File: src/rtl/pcie_tx_rdreq_engine_if.sv
// AXI-Stream TX bus toward the PCIe endpoint core (128-bit Xilinx style).
// master = TLP source (engine), slave = core.
interface pcie_tx_rdreq_engine_if #(
   parameter int P_DATA_WIDTH = 128,
   parameter int P_KEEP_WIDTH = P_DATA_WIDTH/8
);
   logic                    s_axis_tx_tready;
   logic [P_DATA_WIDTH-1:0] s_axis_tx_tdata;
   logic [P_KEEP_WIDTH-1:0] s_axis_tx_tkeep;
   logic                    s_axis_tx_tlast;
   logic                    s_axis_tx_tvalid;

   modport master (
      input  s_axis_tx_tready,
      output s_axis_tx_tdata, s_axis_tx_tkeep, s_axis_tx_tlast, s_axis_tx_tvalid
   );
   modport slave (
      output s_axis_tx_tready,
      input  s_axis_tx_tdata, s_axis_tx_tkeep, s_axis_tx_tlast, s_axis_tx_tvalid
   );
endinterface

File: src/rtl/pcie_tx_rdreq_engine.sv
// Multi-channel DMA read-request engine: round-robin client grant, MRRS splitting
// into single-beat MRd TLPs (3DW/4DW header), tag allocation from a free bitmap.
module pcie_tx_rdreq_engine #(
   parameter int P_DATA_WIDTH = 128,
   parameter int P_KEEP_WIDTH = P_DATA_WIDTH/8,
   parameter int P_CHANNELS   = 4,
   parameter int P_TAG_BITS   = 5,
   parameter int P_MAX_RD_DW  = 128
)(
   input  logic                      i_clk,
   input  logic                      i_rst_n,
   pcie_tx_rdreq_engine_if.master    tx,
   input  logic [15:0]               completer_id,
   input  logic [P_CHANNELS-1:0]     ch_req_valid,
   input  logic [64*P_CHANNELS-1:0]  ch_req_addr,
   input  logic [10*P_CHANNELS-1:0]  ch_req_len,
   output logic [P_CHANNELS-1:0]     ch_req_ready,
   output logic [P_CHANNELS-1:0]     ch_done,
   output logic                      issue_valid,
   output logic [P_TAG_BITS-1:0]     issue_tag,
   output logic [3:0]                issue_ch,
   output logic [10:0]               issue_len,
   input  logic                      tag_free_valid,
   input  logic [P_TAG_BITS-1:0]     tag_free_tag,
   output logic [P_TAG_BITS:0]       tags_outstanding
);
   localparam int NTAGS = 1 << P_TAG_BITS;
   localparam int CH_W  = (P_CHANNELS > 1) ? $clog2(P_CHANNELS) : 1;
   localparam int OFF_W = $clog2(P_MAX_RD_DW);

   typedef enum logic [1:0] {S_IDLE, S_SPLIT, S_SEND} state_t;
   typedef struct packed {
      logic [63:0]     addr;
      logic [10:0]     rem;
      logic [CH_W-1:0] ch;
   } req_t;

   state_t state_q, state_n;
   req_t   req_q;

   logic [CH_W-1:0]         last_grant_q, grant_idx;
   logic                    grant_any, req_hs, tx_hs;
   int                      rr_idx;
   logic [9:0]              len_raw;
   logic [NTAGS-1:0]        busy_q, busy_n;
   logic [P_TAG_BITS-1:0]   free_tag, tag_q;
   logic                    tag_avail;
   logic [10:0]             space, chunk_n, chunk_q;
   logic                    is4;
   logic [7:0]              tag8;
   logic [31:0]             dw0, dw1, dw2, dw3;
   logic [P_DATA_WIDTH-1:0] hdr_n, tdata_q;
   logic [P_KEEP_WIDTH-1:0] keep_n, tkeep_q;
   logic                    tlast_q, tvalid_q;

   assign tx.s_axis_tx_tdata  = tdata_q;
   assign tx.s_axis_tx_tkeep  = tkeep_q;
   assign tx.s_axis_tx_tlast  = tlast_q;
   assign tx.s_axis_tx_tvalid = tvalid_q;
   assign tx_hs  = tvalid_q & tx.s_axis_tx_tready;
   assign req_hs = |ch_req_ready;

   // Round-robin: scan downward so the channel nearest after last_grant wins.
   always_comb begin
      grant_any = 1'b0;
      grant_idx = last_grant_q;
      rr_idx    = 0;
      for (int i = P_CHANNELS; i >= 1; i--) begin
         rr_idx = (int'(last_grant_q) + i) % P_CHANNELS;
         if (ch_req_valid[CH_W'(rr_idx)]) begin
            grant_any = 1'b1;
            grant_idx = CH_W'(rr_idx);
         end
      end
   end

   assign len_raw = ch_req_len[10*grant_idx +: 10];

   always_comb begin
      free_tag  = '0;
      tag_avail = ~&busy_q;
      for (int t = NTAGS-1; t >= 0; t--)
         if (!busy_q[t]) free_tag = P_TAG_BITS'(t);
   end

   always_comb begin
      tags_outstanding = '0;
      for (int t = 0; t < NTAGS; t++)
         tags_outstanding = tags_outstanding + (P_TAG_BITS+1)'(busy_q[t]);
   end

   // Release first, then allocate: a stale release can never clear a fresh allocation.
   always_comb begin
      busy_n = busy_q;
      if (tag_free_valid) busy_n[tag_free_tag] = 1'b0;
      if (tx_hs)          busy_n[tag_q]        = 1'b1;
   end

   // Chunk stops at the next MRRS-aligned address, so it never crosses 4 KB.
   assign space   = 11'(P_MAX_RD_DW) - 11'(req_q.addr[OFF_W+1:2]);
   assign chunk_n = (req_q.rem < space) ? req_q.rem : space;

   always_comb begin
      is4  = |req_q.addr[63:32];
      tag8 = '0;
      tag8[P_TAG_BITS-1:0] = free_tag;
      dw0  = '0;
      dw0[9:0]   = chunk_n[9:0];
      dw0[30:24] = is4 ? 7'b01_00000 : 7'b00_00000;
      dw1  = {completer_id, tag8, (chunk_n == 11'd1) ? 4'h0 : 4'hF, 4'hF};
      dw2  = is4 ? req_q.addr[63:32] : {req_q.addr[31:2], 2'b00};
      dw3  = is4 ? {req_q.addr[31:2], 2'b00} : 32'h0;
      hdr_n  = P_DATA_WIDTH'({dw3, dw2, dw1, dw0});
      keep_n = is4 ? P_KEEP_WIDTH'(16'hFFFF) : P_KEEP_WIDTH'(16'h0FFF);
   end

   always_ff @(posedge i_clk or negedge i_rst_n)
      if (!i_rst_n) state_q <= S_IDLE;
      else          state_q <= state_n;

   always_comb begin
      state_n = state_q;
      case (state_q)
         S_IDLE:  if (req_hs)    state_n = S_SPLIT;
         S_SPLIT: if (tag_avail) state_n = S_SEND;
         S_SEND:  if (tx_hs)     state_n = (req_q.rem == chunk_q) ? S_IDLE : S_SPLIT;
         default:                state_n = S_IDLE;
      endcase
   end

   always_comb begin
      ch_req_ready = '0;
      if (i_rst_n && state_q == S_IDLE && grant_any)
         ch_req_ready[grant_idx] = 1'b1;
   end

   always_ff @(posedge i_clk or negedge i_rst_n) begin
      if (!i_rst_n) begin
         req_q        <= '0;
         last_grant_q <= CH_W'(P_CHANNELS-1);
         busy_q       <= '0;
         chunk_q      <= '0;
         tag_q        <= '0;
         tdata_q      <= '0;
         tkeep_q      <= '0;
         tlast_q      <= 1'b0;
         tvalid_q     <= 1'b0;
         ch_done      <= '0;
         issue_valid  <= 1'b0;
         issue_tag    <= '0;
         issue_ch     <= '0;
         issue_len    <= '0;
      end else begin
         issue_valid <= 1'b0;
         ch_done     <= '0;
         busy_q      <= busy_n;
         case (state_q)
            S_IDLE: if (req_hs) begin
               req_q.addr   <= ch_req_addr[64*grant_idx +: 64];
               req_q.rem    <= (len_raw == 10'd0) ? 11'd1024 : {1'b0, len_raw};
               req_q.ch     <= grant_idx;
               last_grant_q <= grant_idx;
            end
            S_SPLIT: if (tag_avail) begin
               tdata_q  <= hdr_n;
               tkeep_q  <= keep_n;
               tlast_q  <= 1'b1;
               tvalid_q <= 1'b1;
               chunk_q  <= chunk_n;
               tag_q    <= free_tag;
            end
            S_SEND: if (tx_hs) begin
               issue_valid <= 1'b1;
               issue_tag   <= tag_q;
               issue_ch    <= 4'(req_q.ch);
               issue_len   <= chunk_q;
               req_q.addr  <= req_q.addr + {51'b0, chunk_q, 2'b00};
               req_q.rem   <= req_q.rem - chunk_q;
               tvalid_q    <= 1'b0;
               if (req_q.rem == chunk_q) ch_done <= P_CHANNELS'(1) << req_q.ch;
            end
            default: ;
         endcase
      end
   end
endmodule

File: src/flat_wrapper.sv
// flat-port wrapper written by rule: the top's interface ports become plain ports
module pcie_tx_rdreq_engine_flat 
#(
   parameter int P_DATA_WIDTH = 128,
   parameter int P_KEEP_WIDTH = P_DATA_WIDTH/8,
   parameter int P_CHANNELS   = 4,
   parameter int P_TAG_BITS   = 5,
   parameter int P_MAX_RD_DW  = 128
)
  (i_clk, i_rst_n, completer_id, ch_req_valid, ch_req_addr, ch_req_len, ch_req_ready, ch_done, issue_valid, issue_tag, issue_ch, issue_len, tag_free_valid, tag_free_tag, tags_outstanding, tx_s_axis_tx_tready, tx_s_axis_tx_tdata, tx_s_axis_tx_tkeep, tx_s_axis_tx_tlast, tx_s_axis_tx_tvalid);
  pcie_tx_rdreq_engine_if #(.P_DATA_WIDTH(P_DATA_WIDTH), .P_KEEP_WIDTH(P_KEEP_WIDTH)) tx_i ();
  input  logic i_clk;
  input  logic i_rst_n;
  input  logic [15:0] completer_id;
  input  logic [P_CHANNELS-1:0] ch_req_valid;
  input  logic [64*P_CHANNELS-1:0] ch_req_addr;
  input  logic [10*P_CHANNELS-1:0] ch_req_len;
  output logic [P_CHANNELS-1:0] ch_req_ready;
  output logic [P_CHANNELS-1:0] ch_done;
  output logic issue_valid;
  output logic [P_TAG_BITS-1:0] issue_tag;
  output logic [3:0] issue_ch;
  output logic [10:0] issue_len;
  input  logic tag_free_valid;
  input  logic [P_TAG_BITS-1:0] tag_free_tag;
  output logic [P_TAG_BITS:0] tags_outstanding;
  input wire logic [$bits(tx_i.s_axis_tx_tready)-1:0] tx_s_axis_tx_tready;
  output wire logic [$bits(tx_i.s_axis_tx_tdata)-1:0] tx_s_axis_tx_tdata;
  output wire logic [$bits(tx_i.s_axis_tx_tkeep)-1:0] tx_s_axis_tx_tkeep;
  output wire logic [$bits(tx_i.s_axis_tx_tlast)-1:0] tx_s_axis_tx_tlast;
  output wire logic [$bits(tx_i.s_axis_tx_tvalid)-1:0] tx_s_axis_tx_tvalid;
  assign tx_i.s_axis_tx_tready = tx_s_axis_tx_tready;
  assign tx_s_axis_tx_tdata = tx_i.s_axis_tx_tdata;
  assign tx_s_axis_tx_tkeep = tx_i.s_axis_tx_tkeep;
  assign tx_s_axis_tx_tlast = tx_i.s_axis_tx_tlast;
  assign tx_s_axis_tx_tvalid = tx_i.s_axis_tx_tvalid;
  pcie_tx_rdreq_engine #(.P_DATA_WIDTH(P_DATA_WIDTH), .P_KEEP_WIDTH(P_KEEP_WIDTH), .P_CHANNELS(P_CHANNELS), .P_TAG_BITS(P_TAG_BITS), .P_MAX_RD_DW(P_MAX_RD_DW)) u_core (.i_clk(i_clk), .i_rst_n(i_rst_n), .tx(tx_i), .completer_id(completer_id), .ch_req_valid(ch_req_valid), .ch_req_addr(ch_req_addr), .ch_req_len(ch_req_len), .ch_req_ready(ch_req_ready), .ch_done(ch_done), .issue_valid(issue_valid), .issue_tag(issue_tag), .issue_ch(issue_ch), .issue_len(issue_len), .tag_free_valid(tag_free_valid), .tag_free_tag(tag_free_tag), .tags_outstanding(tags_outstanding));
endmodule
File: config.mk
export PLATFORM = asap7
export DESIGN_NAME = pcie_tx_rdreq_engine_flat
export DESIGN_NICKNAME = d
export VERILOG_FILES = /design/src/rtl/pcie_tx_rdreq_engine_if.sv /design/src/rtl/pcie_tx_rdreq_engine.sv /design/src/flat_wrapper.sv
export SDC_FILE = /design/constraint.sdc
export NUM_CORES = 1
export LEC_CHECK = 0
export BUFFER_PORTS_ARGS = -buffer_cell BUFx2_ASAP7_75t_R
export CORE_AREA = 2.5 2.5 25.4 34.7
export CORNER = BC
export CTS_BUF_LIST = BUFx2_ASAP7_75t_R
export CTS_CLUSTER_DIAMETER = 30
export DETAILED_ROUTE_END_ITERATION = 10
export DIE_AREA = 0 0 27.9 37.2
export PLACE_DENSITY = 0.57
export SLEW_MARGIN = 0
export SYNTH_ARGS = -nofsm -noshare
export SYNTH_HDL_FRONTEND = slang
export SYNTH_SLANG_ARGS = --single-unit
File: constraint.sdc
# times in ps, capacitances in fF
create_clock -name i_clk -period 765 [get_ports i_clk]
set_input_delay 76.5 -clock i_clk [delete_from_list [all_inputs] [get_ports i_clk]]
set_output_delay 76.5 -clock i_clk [all_outputs]
set_load 2 [all_outputs]
File: asap7_excerpts/config.mk
# From asap7/config.mk (excerpt)
# A value set with ?= is a default, which the design's own settings replace.
export DONT_USE_CELLS          = *x1p*_ASAP7* *xp*_ASAP7*
export DONT_USE_CELLS          += SDF* ICG*
export IO_PLACER_H             ?= M4
export IO_PLACER_V             ?= M5
export PLACE_DENSITY ?= 0.60
export MIN_ROUTING_LAYER       ?= M2
export MIN_CLK_ROUTING_LAYER   ?= M4
export MAX_ROUTING_LAYER       ?= M7
File: asap7_excerpts/tech.lef
# From asap7/lef/asap7_tech_1x_201209.lef (excerpt)
LAYER M1
  TYPE ROUTING ;
  DIRECTION VERTICAL ;
  PITCH 0.036 ;
  WIDTH 0.018 ;
END M1
LAYER M2
  TYPE ROUTING ;
  DIRECTION HORIZONTAL ;
  WIDTH 0.018 ;
  PITCH 0.045 0.036 ;
END M2
LAYER M3
  TYPE ROUTING ;
  DIRECTION VERTICAL ;
  PITCH 0.036 ;
  WIDTH 0.018 ;
END M3
LAYER M4
  TYPE ROUTING ;
  DIRECTION HORIZONTAL ;
  PITCH 0.048 ;
  WIDTH 0.024 ;
END M4
LAYER M5
  TYPE ROUTING ;
  DIRECTION VERTICAL ;
  PITCH 0.048 ;
  WIDTH 0.024 ;
END M5
LAYER M6
  TYPE ROUTING ;
  DIRECTION HORIZONTAL ;
  PITCH 0.064 ;
  WIDTH 0.032 ;
END M6
LAYER M7
  TYPE ROUTING ;
  DIRECTION VERTICAL ;
  PITCH 0.064 ;
  WIDTH 0.032 ;
  TYPE ROUTING ;
  DIRECTION VERTICAL ;
END M7
# From asap7/lef/asap7sc7p5t_28_R_1x_220121a.lef (excerpt)
SITE asap7sc7p5t
  CLASS CORE ;
  SIZE 0.054 BY 0.270 ;
END asap7sc7p5t
File: asap7_excerpts/setRC.tcl
# From asap7/setRC.tcl (excerpt)
# kohm/um and fF/um, for estimates until the routed wires are extracted.
set_layer_rc -layer M2 -resistance 4.62311E-02 -capacitance 1.84542E-01
set_layer_rc -layer M3 -resistance 3.63251E-02 -capacitance 1.53955E-01
set_layer_rc -layer M4 -resistance 2.03083E-02 -capacitance 1.89434E-01
set_layer_rc -layer M5 -resistance 1.93005E-02 -capacitance 1.71593E-01
set_layer_rc -layer M6 -resistance 1.18619E-02 -capacitance 1.76146E-01
set_layer_rc -layer M7 -resistance 1.25311E-02 -capacitance 1.47030E-01
set_wire_rc -signal -resistance 3.23151E-02 -capacitance 1.73323E-01
set_wire_rc -clock -resistance 5.13971E-02 -capacitance 1.44549E-01
File: asap7_excerpts/cells.lib
/* Parts of the Liberty data used for synthesis and timing (excerpt, values as in the source).
   Cells: for some kinds of gate, the type with the most total area after synthesis (run 1). Some
   cells of the worst setup path after synthesis (run 1) are included. Delay tables are given for
   some arcs of that path, cut to the rows and columns near its slews and loads. Where several
   tables fit an arc's edges, the slowest sets its delay; tables that set no delay on this path are
   left out. All files have the units and conditions of the first. Other cells, attributes and
   tables are omitted. */
/* asap7/lib/NLDM/asap7sc7p5t_AO_RVT_FF_nldm_211120.lib.gz */
library (asap7sc7p5t_AO_RVT_FF_nldm_211120) {
  delay_model : table_lookup;
  capacitive_load_unit (1,ff);
  leakage_power_unit : "1pW";
  time_unit : "1ps";
  voltage_unit : "1V";
  nom_temperature : 0;
  nom_voltage : 0.77;
  operating_conditions (PVT_0P77V_0C) {
    process : 1;
    temperature : 0;
    voltage : 0.77;
  }
  cell (AO21x1_ASAP7_75t_R) {
    area : 0.08748;
    leakage_power () {
      value : 82.0151;
    }
    pin (Y) {
      direction : output;
      function : "(A1 * A2) + (B)";
      max_capacitance : 46.08;
    }
    pin (A1) {
      direction : input;
      capacitance : 0.620008;
    }
    pin (A2) {
      direction : input;
      capacitance : 0.634173;
    }
    pin (B) {
      direction : input;
      capacitance : 0.634463;
    }
  }
}
/* asap7/lib/NLDM/asap7sc7p5t_INVBUF_RVT_FF_nldm_220122.lib.gz */
library (asap7sc7p5t_INVBUF_RVT_FF_nldm_211120) {
  lu_table_template (delay_template_7x7_x1) {
    variable_1 : input_net_transition;
    variable_2 : total_output_net_capacitance;
  }
  cell (BUFx2_ASAP7_75t_R) {
    area : 0.0729;
    leakage_power () {
      value : 86.9786;
    }
    pin (Y) {
      direction : output;
      function : "A";
      max_capacitance : 92.16;
    }
    pin (A) {
      direction : input;
      capacitance : 0.577042;
    }
  }
  cell (INVx1_ASAP7_75t_R) {
    area : 0.04374;
    leakage_power () {
      value : 32.6162;
    }
    pin (Y) {
      direction : output;
      function : "!A";
      max_capacitance : 46.08;
      timing () {
        related_pin : "A";
        timing_sense : negative_unate;
        timing_type : combinational;
        cell_fall (delay_template_7x7_x1) {
          index_1 ("20, 40");
          index_2 ("1.44, 2.88");
          values ( \
            "10.1602, 14.3589", \
            "13.0167, 18.6943" \
          );
        }
      }
    }
    pin (A) {
      direction : input;
      capacitance : 0.683716;
    }
  }
}
/* asap7/lib/NLDM/asap7sc7p5t_SIMPLE_RVT_FF_nldm_211120.lib.gz */
library (asap7sc7p5t_SIMPLE_RVT_FF_nldm_250407) {
  lu_table_template (delay_template_7x7) {
    variable_1 : input_net_transition;
    variable_2 : total_output_net_capacitance;
  }
  cell (FAx1_ASAP7_75t_R) {
    area : 0.20412;
    pin (CON) {
      direction : output;
      function : "(!A * !B) + (!A * !CI) + (!B * !CI)";
      max_capacitance : 46.08;
      timing () {
        related_pin : "CI";
        timing_sense : negative_unate;
        timing_type : combinational;
        when : "(!A * B)";
        cell_rise (delay_template_7x7) {
          index_1 ("5, 10, 20, 40, 80");
          index_2 ("0.72, 1.44, 2.88, 5.76");
          values ( \
            "13.4748, 17.357, 24.9282, 39.8634", \
            "14.9002, 18.8075, 26.4331, 41.4159", \
            "17.9819, 21.8717, 29.5052, 44.5427", \
            "23.0376, 27.7676, 35.8551, 50.8996", \
            "29.8491, 36.0523, 46.5197, 63.7903" \
          );
        }
      }
    }
    pin (SN) {
      direction : output;
      function : "(A * B * !CI) + (A * !B * CI) + (!A * B * CI) + (!A * !B * !CI)";
      max_capacitance : 46.08;
    }
    pin (A) {
      direction : input;
      capacitance : 2.04328;
    }
    pin (B) {
      direction : input;
      capacitance : 2.24198;
    }
    pin (CI) {
      direction : input;
      capacitance : 1.65129;
    }
  }
  cell (XNOR2x2_ASAP7_75t_R) {
    area : 0.16038;
    pin (Y) {
      direction : output;
      function : "(A * B) + (!A * !B)";
      max_capacitance : 92.16;
      timing () {
        related_pin : "B";
        timing_sense : non_unate;
        timing_type : combinational;
        cell_rise (delay_template_7x7) {
          index_1 ("5, 10");
          index_2 ("1.44, 2.88");
          values ( \
            "20.2804, 22.5535", \
            "21.748, 24.0141" \
          );
        }
      }
    }
    pin (A) {
      direction : input;
      capacitance : 1.08224;
    }
    pin (B) {
      direction : input;
      capacitance : 1.01434;
    }
  }
}
/* asap7/lib/NLDM/asap7sc7p5t_SEQ_RVT_FF_nldm_220123.lib */
library (asap7sc7p5t_SEQ_RVT_FF_nldm_220123) {
  lu_table_template (delay_template_7x7) {
    variable_1 : input_net_transition;
    variable_2 : total_output_net_capacitance;
  }
  cell (DFFASRHQNx1_ASAP7_75t_R) {
    area : 0.37908;
    leakage_power () {
      value : 190.671;
    }
    pin (QN) {
      direction : output;
      function : "IQN";
      max_capacitance : 46.08;
      timing () {
        related_pin : "CLK";
        timing_sense : non_unate;
        timing_type : rising_edge;
        cell_rise (delay_template_7x7) {
          index_1 ("5, 10");
          index_2 ("0.72, 1.44");
          values ( \
            "36.9439, 40.4758", \
            "38.459, 42.001" \
          );
        }
      }
    }
    pin (CLK) {
      direction : input;
      capacitance : 0.503152;
    }
    pin (D) {
      direction : input;
      capacitance : 0.623429;
    }
    pin (RESETN) {
      direction : input;
      capacitance : 0.802909;
    }
    pin (SETN) {
      direction : input;
      capacitance : 1.16446;
    }
    ff (IQN,IQNN) {
      clear : "!SETN";
      clocked_on : "CLK";
      next_state : "!D";
      preset : "!RESETN";
    }
  }
}
# Word-level counts from Yosys, hierarchy flattened
# Cells that the tools add are included.
dict set report word_totals {
  ff_bits 280
  in_bits 325
  wordCells 184
}
dict set report op_classes {
  n_addsub 38
  mul 1
  order_cmp 11
  eq_ne 7
  n_shift 3
  mux 84
  bitwise 5
  reduce_logical 18
}
# op count
set ops {}
lappend ops {{256-bit by 9-bit indexed part select with 64-bit output} 1}
lappend ops {{6-bit by 1-bit adder with 6-bit output} 30}
lappend ops {{5-bit 2-to-1 mux} 32}
lappend ops {{75-bit one-hot mux with 2 select lines} 1}
lappend ops {{32-bit 2-to-1 mux} 4}
lappend ops {{77-bit 2-to-1 mux} 1}
lappend ops {{75-bit 2-to-1 mux} 1}
lappend ops {{64-bit by 13-bit adder with 64-bit output} 1}
lappend ops {{40-bit by 7-bit indexed part select with 10-bit output} 1}
lappend ops {{32-bit AND} 1}
lappend ops {{32-bit NOT} 1}
lappend ops {{32-bit OR} 1}
lappend ops {{32-bit AND reduction} 1}
lappend ops {{32-bit OR reduction} 1}
lappend ops {{11-bit 2-to-1 mux} 2}
lappend ops {{1-bit 2-to-1 mux} 20}
lappend ops {{4-bit 2-to-1 mux} 5}
lappend ops {{2-bit by 4-bit < comparator with 1-bit output (second input constant)} 4}
lappend ops {{16-bit 2-to-1 mux} 1}
lappend ops {{2-bit 2-to-1 mux} 7}
lappend ops {{5-bit by 6-bit < comparator with 1-bit output (second input constant)} 2}
lappend ops {{11-bit by 1-bit equality test with 1-bit output (second input constant)} 1}
lappend ops {{11-bit equality test} 1}
lappend ops {{11-bit < comparator} 1}
lappend ops {{29 further kinds} 46}

# Depth between registers and ports, before layout
# Gate-level depths: netlist (run 1).
dict set report depth {
  ltp_word 32
  ltp_mapped 19
}

# Worst setup path after synthesis (run 1)
# Ideal clock, no wire load.
dict set report synth_timing {
  path_kind {reg2out}
  start {register u_core.busy_q[0]}
  end {output tags_outstanding[3]}
  arrival_ps 511.5
  path_slack_ps 177.0
  stages_incl_launch_ff 20
  cell_sequence {DFFASRHQNx1 BUFx2 XNOR2x2 FAx1 INVx1 FAx1 INVx1 FAx1 INVx1 FAx1 INVx1 FAx1 INVx1 FAx1 INVx1 FAx1 FAx1 FAx1 XNOR2x2 XNOR2x2}
}
dict set report synth_between {
  elab_chain_cells 31
}
# item line_no
set synth_lines {}
lappend synth_lines {{start: declaration} pcie_tx_rdreq_engine.sv:45} ;# logic [NTAGS-1:0] busy_q, busy_n;
lappend synth_lines {{start signal: assignment} pcie_tx_rdreq_engine.sv:156} ;# busy_q <= busy_n;
lappend synth_lines {{1-bit by 1-bit adder with 2-bit output} pcie_tx_rdreq_engine.sv:89} ;# tags_outstanding = tags_outstanding + (P_TAG_BITS+1)'(busy_q[t]);
lappend synth_lines {{6-bit by 1-bit adder with 6-bit output (30 in series)} pcie_tx_rdreq_engine.sv:89}
lappend synth_lines {{end: declaration} flat_wrapper.sv:26} ;# output logic [P_TAG_BITS:0] tags_outstanding;
# No other way between the ends.

# Final worst setup path (run 1)
# Ends and elaborated chain as after synthesis.

# Cells and area after synthesis (run 1), for the excerpt's cell types
# cell count total_area_um2
set synth_cell_usage {}
lappend synth_cell_usage {DFFASRHQNx1 226 85.672}
lappend synth_cell_usage {AO21x1 248 21.695}
lappend synth_cell_usage {BUFx2 184 13.414}
lappend synth_cell_usage {INVx1 247 10.804}
lappend synth_cell_usage {FAx1 30 6.124}
lappend synth_cell_usage {XNOR2x2 26 4.170}
lappend synth_cell_usage {{types not in the excerpt (39)} 915 97.117}
lappend synth_cell_usage {{all cells} 1876 238.995}

# Slew, load and delay along the worst setup path after synthesis (run 1)
# Ideal clock, no wire load.
dict set report synth_path_start {
  path_kind {reg2out}
  launch_clk_at_ps 0.0
}
# cell pins edges input_transition_ps fanout output_load_fF arc_delay_ps
set synth_arcs {}
lappend synth_arcs {DFFASRHQNx1 {CLK -> QN} {rise -> rise} 0.0 1 0.58 34.7}
lappend synth_arcs {BUFx2 {A -> Y} {rise -> rise} 12.5 8 6.30 22.2}
lappend synth_arcs {XNOR2x2 {B -> Y} {rise -> fall} 21.6 1 1.65 28.3}
lappend synth_arcs {FAx1 {CI -> CON} {fall -> rise} 9.2 1 0.92 15.7}
lappend synth_arcs {FAx1 {CON -> SN} {rise -> fall} 32.3 1 0.68 12.6}
lappend synth_arcs {INVx1 {A -> Y} {fall -> rise} 25.2 1 1.65 13.3}
lappend synth_arcs {FAx1 {CI -> CON} {rise -> fall} 16.3 1 2.24 20.7}
lappend synth_arcs {FAx1 {CON -> SN} {fall -> rise} 33.9 1 0.68 15.3}
lappend synth_arcs {INVx1 {A -> Y} {rise -> fall} 28.9 1 2.24 14.1}
lappend synth_arcs {FAx1 {B -> CON} {fall -> rise} 17.5 1 2.24 26.6}
lappend synth_arcs {FAx1 {CON -> SN} {rise -> fall} 45.4 1 0.68 14.1}
lappend synth_arcs {INVx1 {A -> Y} {fall -> rise} 25.7 1 1.65 13.4}
lappend synth_arcs {{[2 not listed]} -- -- -- -- -- --}
lappend synth_arcs {INVx1 {A -> Y} {rise -> fall} 29.4 1 2.24 14.2}
lappend synth_arcs {FAx1 {B -> CON} {fall -> rise} 17.6 1 2.04 25.6}
lappend synth_arcs {FAx1 {CON -> SN} {rise -> fall} 41.8 1 0.68 13.8}
lappend synth_arcs {INVx1 {A -> Y} {fall -> rise} 24.5 1 1.65 13.1}
lappend synth_arcs {FAx1 {CI -> CON} {rise -> fall} 16.1 1 2.04 19.8}
lappend synth_arcs {FAx1 {CON -> SN} {fall -> rise} 34.6 1 0.68 15.4}
lappend synth_arcs {INVx1 {A -> Y} {rise -> fall} 29.5 1 1.65 12.2}
lappend synth_arcs {FAx1 {CI -> CON} {fall -> rise} 15.0 1 1.65 21.4}
lappend synth_arcs {FAx1 {CI -> CON} {rise -> fall} 38.7 2 2.31 27.3}
lappend synth_arcs {FAx1 {CI -> CON} {fall -> rise} 36.7 2 1.73 28.4}
lappend synth_arcs {XNOR2x2 {A -> Y} {rise -> fall} 44.2 1 0.92 31.0}
lappend synth_arcs {XNOR2x2 {B -> Y} {fall -> rise} 8.0 1 2.00 22.0}
dict set report synth_capture {
  arrival_ps 511.5
  required_ps 688.5
  path_slack_ps 177.0
}

==> flow_metrics.py, run 1 <==
metrics = {
    "run_status": {
        "outcome": "finished, final reports clean",
    },
    "synth": {
        "yosysSeqAreaShare_pct": 35.8,
        "ys_seq_elements": 226,
        "synth.avg_cell_area_sq_um": 0.127,
        "async_flop_share_pct": 100,
        "yosysWarnings": 1,
        "synth_cells": 1876,
        "synth-main-ff-cell": "DFFASRHQNx1",
        "syn_area_sq_um": 239,
        "synth.distinct_cells": 45,
    },
    "global_routing": {
        "grt_pass1_vias": 18700,
        "grt_usage_pct": 9.31,
        "use_m3_pct": 17.9,
        "grt.overflow.total": 0,
        "grt_use_m4_pct": 5.46,
        "grt_max_degree": 98,
        "use_m2_pct": 19.1,
        "grt_pass1_wl_microns": 11900,
        "busiest_layer": "M2",
    },
    "timing": {
        "final_min_period_over_clock_period_pct": 93.3,
        "skew_ps": 7.63,
        "max-slew-margin-rel_pct": 20.7,
        "worst_slew_pin_slew_ps": 254,
        "rsz0062_at_grt": "no",
        "max_freq_mhz": 1400,
        "setup_tns_ps": 0,
        "min_period_ps": 714,
        "drv_slew": 0,
        "setup_viol": 0,
        "hold_viol_final": 0,
    },
    "floorplan": {
        "rows": 118,
        "die_area_sq_mm": 0.00104,
        "die_y_microns": 37.2,
        "die_x_microns": 27.9,
        "ios": 506,
        "initial_utilization_pct": 32.8,
        "core_area_sq_um": 728,
    },
    "layout": {
        "regArea_sq_um": 85.7,
        "syn_to_final_growth_pct": 18.2,
        "multi_input_area_sq_um": 128,
        "nFillCells": 3854,
        "final_net_count": 2810,
        "antenna-diode-count": 0,
        "final_layout_size_suffix_gt1_share_pct": 35.9,
        "final_common_cell": "BUFx2",
        "final_cell_mix": "521 x BUFx2, 248 x AO21x1, 247 x INVx1",
    },
    "drt": {
        "wl_microns": 8370,
        "num_vias": 20400,
        "avgViaCountPerCell": 7.51,
        "dr.first_iter.drc_count": 547,
        "avgRoutedWirePerCell_microns": 3.08,
        "antenna_left": 0,
        "drt_pass1_iterations": 4,
        "route.detailed.drc": 0,
    },
    "worst_setup_path": {
        "endpoint_kind": "primary output",
        "crit_fanout": 8,
        "critical_path_required_ps": 689,
        "worstPathArrival_ps": 637,
        "start_kind": "flip-flop",
        "worstSetupPathType": "flip-flop to primary output",
    },
    "clock_network": {
        "clk_pin_slew_ps": 20,
        "post_cts_resized": 0,
        "clock-sinks": 226,
        "cts_buffers": 39,
        "cts_tree": "done",
        "cts_root_buf": "BUFx2",
        "insertion_delay_ps": 76,
        "h-tree-depth": 2,
        "clk_path_buf_depth": 3,
    },
    "flow_run": {
        "drv_cap": 0,
    },
    "placement": {
        "finalWeightedCongestion": 0.589,
        "place_hpwl_microns": 6700,
        "port_buffers": 464,
    },
    "hold_path": {
        "hp-class": "input port to asynchronous set/reset pin",
    },
}
synthesized netlist by cell type (all sizes together), types with 8 or more instances:
master / instances / area (sq um)
OA21: 73 / 7.45
AND4: 16 / 1.63
OR5: 8 / 0.933
INV: 248 / 10.9
NOR3: 10 / 1.60
AOI21: 55 / 6.42
AO32: 40 / 4.67
AND3: 116 / 10.1
OA211: 55 / 6.42
XOR2: 18 / 2.89
OR4: 46 / 4.74
AO21: 248 / 21.7
OR3: 96 / 8.44
MAJ: 11 / 1.44
AO222: 16 / 2.80
NAND2: 43 / 3.76
AND2: 96 / 8.40
AO221: 25 / 3.66
AO22: 18 / 2.36
XNOR2: 26 / 4.17
OAI21: 59 / 6.88
DFFASRHQN: 226 / 85.7
NOR2: 42 / 3.67
OR2: 31 / 2.71
FA: 30 / 6.12
BUF: 192 / 14.2
what timing repair did:
| action | CTS | global route |
|---|---|---|
| setup buffers | 0 | 0 |
| hold buffers | 1 | 0 |
| hold endpoints to repair | 2 | 0 |
sequential cells by signal, indices dropped and copies added (netlist names):
register / count
u_core.req_q: 75
u_core.issue_len: 8
u_core.tx.s_axis_tx_tvalid: 1
u_core.issue_ch: 2
u_core.tx.s_axis_tx_tkeep: 2
u_core.issue_valid: 1
u_core.state_q: 2
u_core.chunk_q: 8
u_core.tx.s_axis_tx_tdata: 80
u_core.ch_done: 4
u_core.issue_tag: 5
u_core.last_grant_q: 2
u_core.tag_q: 4
u_core.busy_q: 32
layout make-up:
| type | instances | area share, % |
|---|---|---|
| clock buffer | 57 | 1.47 |
| multi-input combinational | 1208 | 45.4 |
| inverter | 248 | 3.84 |
| tap | 236 | 2.44 |
| clock inverter | 12 | 0.253 |
| timing repair buffer | 473 | 12.3 |
| tie | 259 | 4.01 |
| sequential | 226 | 30.3 |
through the flow:
stage	cells	utilization, %	setup slack [ps]	hold slack [ps]	area [sq um]
2_1_floorplan	2133	-	177	36.9	250
3_3_place_gp	2649	38.1	137	38.2	278
3_5_place_dp	2649	38.1	128	38.7	278
4_1_cts	2719	38.8	41.5	11.6	283
5_1_grt	2719	38.8	19.2	4.23	283
6_report	2719	38.8	51.2	14.6	283
routing by layer:
metal	wire (microns)	up-vias
M1	-	7347
M2	2890	11300
M3	3820	1453
M4	1190	318
M5	472	0
M6	0	0
M7	0	-
cells by family (layout without fill, tap and decap cells):
logic type                 after synthesis  after routing  share of synthesized area [%]
AOI/OAI and AO/OA                      613            613                           27.9
and+or+nand+nor                        510            510                           19.6
buffers and inverters                  440            790                           10.5
DFF                                    226            226                           35.8
xor gates and xnor gates                44             44                           2.95
adders and majority gates               41             41                           3.17
other                                    2            259                         0.0366
path summary, 6_finish.rpt:
check                                                           startpoint                                         end  slack, ps  depth (start not counted)
worst min-delay path                                               i_rst_n  u_core.tx.s_axis_tx_tdata[116]$_DFFE_PN0P_         15                          2
min in group i_clk                                        completer_id[15]   u_core.tx.s_axis_tx_tdata[63]$_DFFE_PN0P_         25                          3
worst min register to register  u_core.tx.s_axis_tx_tdata[114]$_DFFE_PN0P_  u_core.tx.s_axis_tx_tdata[114]$_DFFE_PN0P_         38                          1
max in group asynchronous                                          i_rst_n          u_core.last_grant_q[0]$_DFFE_PN1P_        557                          3
worst max register to register               u_core.state_q[1]$_DFFE_PN0P_                u_core.req_q[36]$_DFFE_PN0P_        323                          9
worst max-delay path                            u_core.busy_q[0]$_DFF_PN0_                         tags_outstanding[3]         51                         19
critical path, cell delays in order, from the launching register on:
cell	delay (ps)
DFFASRHQNx1	64
XNOR2x2	32
FAx1	31
INVx1	16
FAx1	39
INVx1	16
FAx1	43
INVx1	14
FAx1	38
INVx1	15
FAx1	41
INVx1	14
FAx1	37
INVx1	13
FAx1	22
FAx1	29
FAx1	31
XNOR2x2	28
XNOR2x2	24
BUFx2	15
Power of run 1 is left out: the tool's default activity adds up to more than one toggle a clock period on the data nets, which glitch-free logic cannot reach.
==> run 2: changes to the inputs <==
--- a/config.mk
+++ b/config.mk
@@ -12,7 +12,6 @@
 export CTS_CLUSTER_DIAMETER = 30
 export DETAILED_ROUTE_END_ITERATION = 10
 export DIE_AREA = 0 0 27.9 37.2
-export PLACE_DENSITY = 0.57
 export SLEW_MARGIN = 0
 export SYNTH_ARGS = -nofsm -noshare
 export SYNTH_HDL_FRONTEND = slang
==> flow_metrics.py, run 2 (synthesis gave the netlist of run 1 again) <==
metrics = {
    "worst_setup_path": {
        "worstSetupPathType": "flip-flop to primary output",
        "crit_fanout": 8,
        "worstPathArrival_ps": 625,
        "r2r-start": "u_core.last_grant_q[1]$_DFFE_PN1P_",
        "critical_path_required_ps": 689,
        "crit_path_start": "u_core.busy_q[0]$_DFF_PN0_",
        "endpoint_kind": "primary output",
        "start_kind": "flip-flop",
    },
    "floorplan": {
        "rows": 118,
        "ios": 506,
        "core_area_sq_um": 728,
        "die_x_microns": 27.9,
        "die_area_sq_mm": 0.00104,
        "initial_utilization_pct": 32.8,
        "die_y_microns": 37.2,
    },
    "global_routing": {
        "grt_pass1_wl_microns": 11800,
        "grt_max_degree": 116,
        "grt_pass1_vias": 18900,
        "grt.overflow.total": 0,
        "grt_usage_pct": 9.19,
    },
    "drt": {
        "m2_length_microns": 2810,
        "drt_pass1_iterations": 6,
        "routed-wl-m4_microns": 1230,
        "wl_m3_microns": 3690,
        "route.detailed.drc": 0,
        "num_vias": 20400,
        "avgViaCountPerCell": 7.53,
        "antenna_left": 0,
        "avgRoutedWirePerCell_microns": 3.05,
        "dr.first_iter.drc_count": 401,
        "wl_microns": 8290,
    },
    "timing": {
        "drv_slew": 0,
        "worst_slew_pin_slew_ps": 255,
        "max-slew-margin-rel_pct": 20.3,
        "final_min_period_over_clock_period_pct": 91.7,
        "min_period_ps": 702,
        "max_freq_mhz": 1430,
        "skew_ps": 7.07,
        "setup_tns_ps": 0,
        "setup_viol": 0,
        "rsz0062_at_grt": "no",
        "hold_viol_final": 0,
    },
    "clock_network": {
        "cts_root_buf": "BUFx2",
        "clock-sinks": 226,
        "cts_tree": "done",
        "post_cts_resized": 0,
        "post-cts-setup-buffers": 0,
        "cts_buffers": 40,
        "insertion_delay_ps": 72,
        "h-tree-depth": 2,
        "clk_pin_slew_ps": 20,
        "clk_path_buf_depth": 3,
        "holdBufCountCts": 0,
    },
    "layout": {
        "syn_to_final_growth_pct": 18.2,
        "final_net_count": 2812,
        "final_layout_size_suffix_gt1_share_pct": 35.8,
        "final_cell_mix": "520 x BUFx2, 248 x AO21x1, 247 x INVx1",
        "final_common_cell": "BUFx2",
        "nFillCells": 3727,
        "antenna-diode-count": 0,
        "design_area_sq_um": 283,
        "instances_no_fill": 2715,
        "largest_reg_flops": 80,
    },
    "hold_path": {
        "hp-class": "input port to asynchronous set/reset pin",
    },
    "placement": {
        "port_buffers": 464,
        "finalWeightedCongestion": 0.589,
        "placed_area_sq_um": 278,
        "place_inst": 2650,
        "place_hpwl_microns": 6660,
    },
    "flow_run": {
        "drv_cap": 0,
    },
    "run_status": {
        "outcome": "finished, final reports clean",
    },
}
run 2: cell count changes in the layout (fill, tap and decap cells not counted):
cell and change:
BUFx16f +1, BUFx2 -1, BUFx3 +1, INVx2 -5, INVx3 -1, INVx4 +1
run 2: layer usage:
| layer | track usage [%] | vias up | share of wire (%) |
|---|---|---|---|
| M1 | - | 7344 | - |
| M2 | 18.6 | 11200 | 34 |
| M3 | 17.3 | 1541 | 45 |
| M4 | 5.52 | 321 | 15 |
| M5 | 3.94 | 2 | 6.7 |
| M6 | 0 | 0 | 0 |
| M7 | 0 | - | 0 |
run 2: layout make-up:
| type | instances | area (sq um) | share of cell area, % |
|---|---|---|---|
| Clock inverter | 7 | 0.437 | 0.155 |
| Clock buffer | 57 | 4.16 | 1.47 |
| Tap cell | 236 | 6.88 | 2.44 |
| Sequential cell | 226 | 85.7 | 30.3 |
| Timing Repair Buffer | 474 | 35.0 | 12.4 |
| Inverter | 248 | 10.9 | 3.84 |
| Tie cell | 259 | 11.3 | 4.01 |
| Multi-Input combinational cell | 1208 | 128 | 45.4 |
run 2: metrics by stage:
step	hold slack (ps)	setup WS [ps]	utilization [%]
final	27.8	63.3	38.8
after floorplan	36.9	177	-
after CTS	20.6	54.4	38.8
after global routing	17.6	29.6	38.8
after detailed placement	38.3	136	38.2
after global placement	38.2	139	38.2
run 2: worst paths after layout:
check / endpoint / slack (ps) / cells after the start
worst max-delay path: tags_outstanding[3] / 63 / 19
worst min-delay path: u_core.tx.s_axis_tx_tdata[81]$_DFFE_PN0P_ / 28 / 2
worst max register to register: u_core.req_q[23]$_DFFE_PN0P_ / 282 / 9
worst min register to register: u_core.tx.s_axis_tx_tdata[107]$_DFFE_PN0P_ / 38 / 1
max in group asynchronous: u_core.tx.s_axis_tx_tdata[55]$_DFFE_PN0P_ / 592 / 4
min in group i_clk: u_core.tx.s_axis_tx_tdata[62]$_DFFE_PN0P_ / 28 / 3
run 2: critical path: stages, from the launching register on:
cell and delay (ps):
DFFASRHQNx1 63, XNOR2x2 32, FAx1 30, INVx1 14, FAx1 38, INVx1 15, FAx1 43, INVx1 14
FAx1 38, INVx1 15, FAx1 40, INVx1 13, FAx1 36, INVx1 13, FAx1 22, FAx1 29
FAx1 30, XNOR2x2 27, XNOR2x2 24, BUFx2 15
Power of run 2 is left out for the same reason.
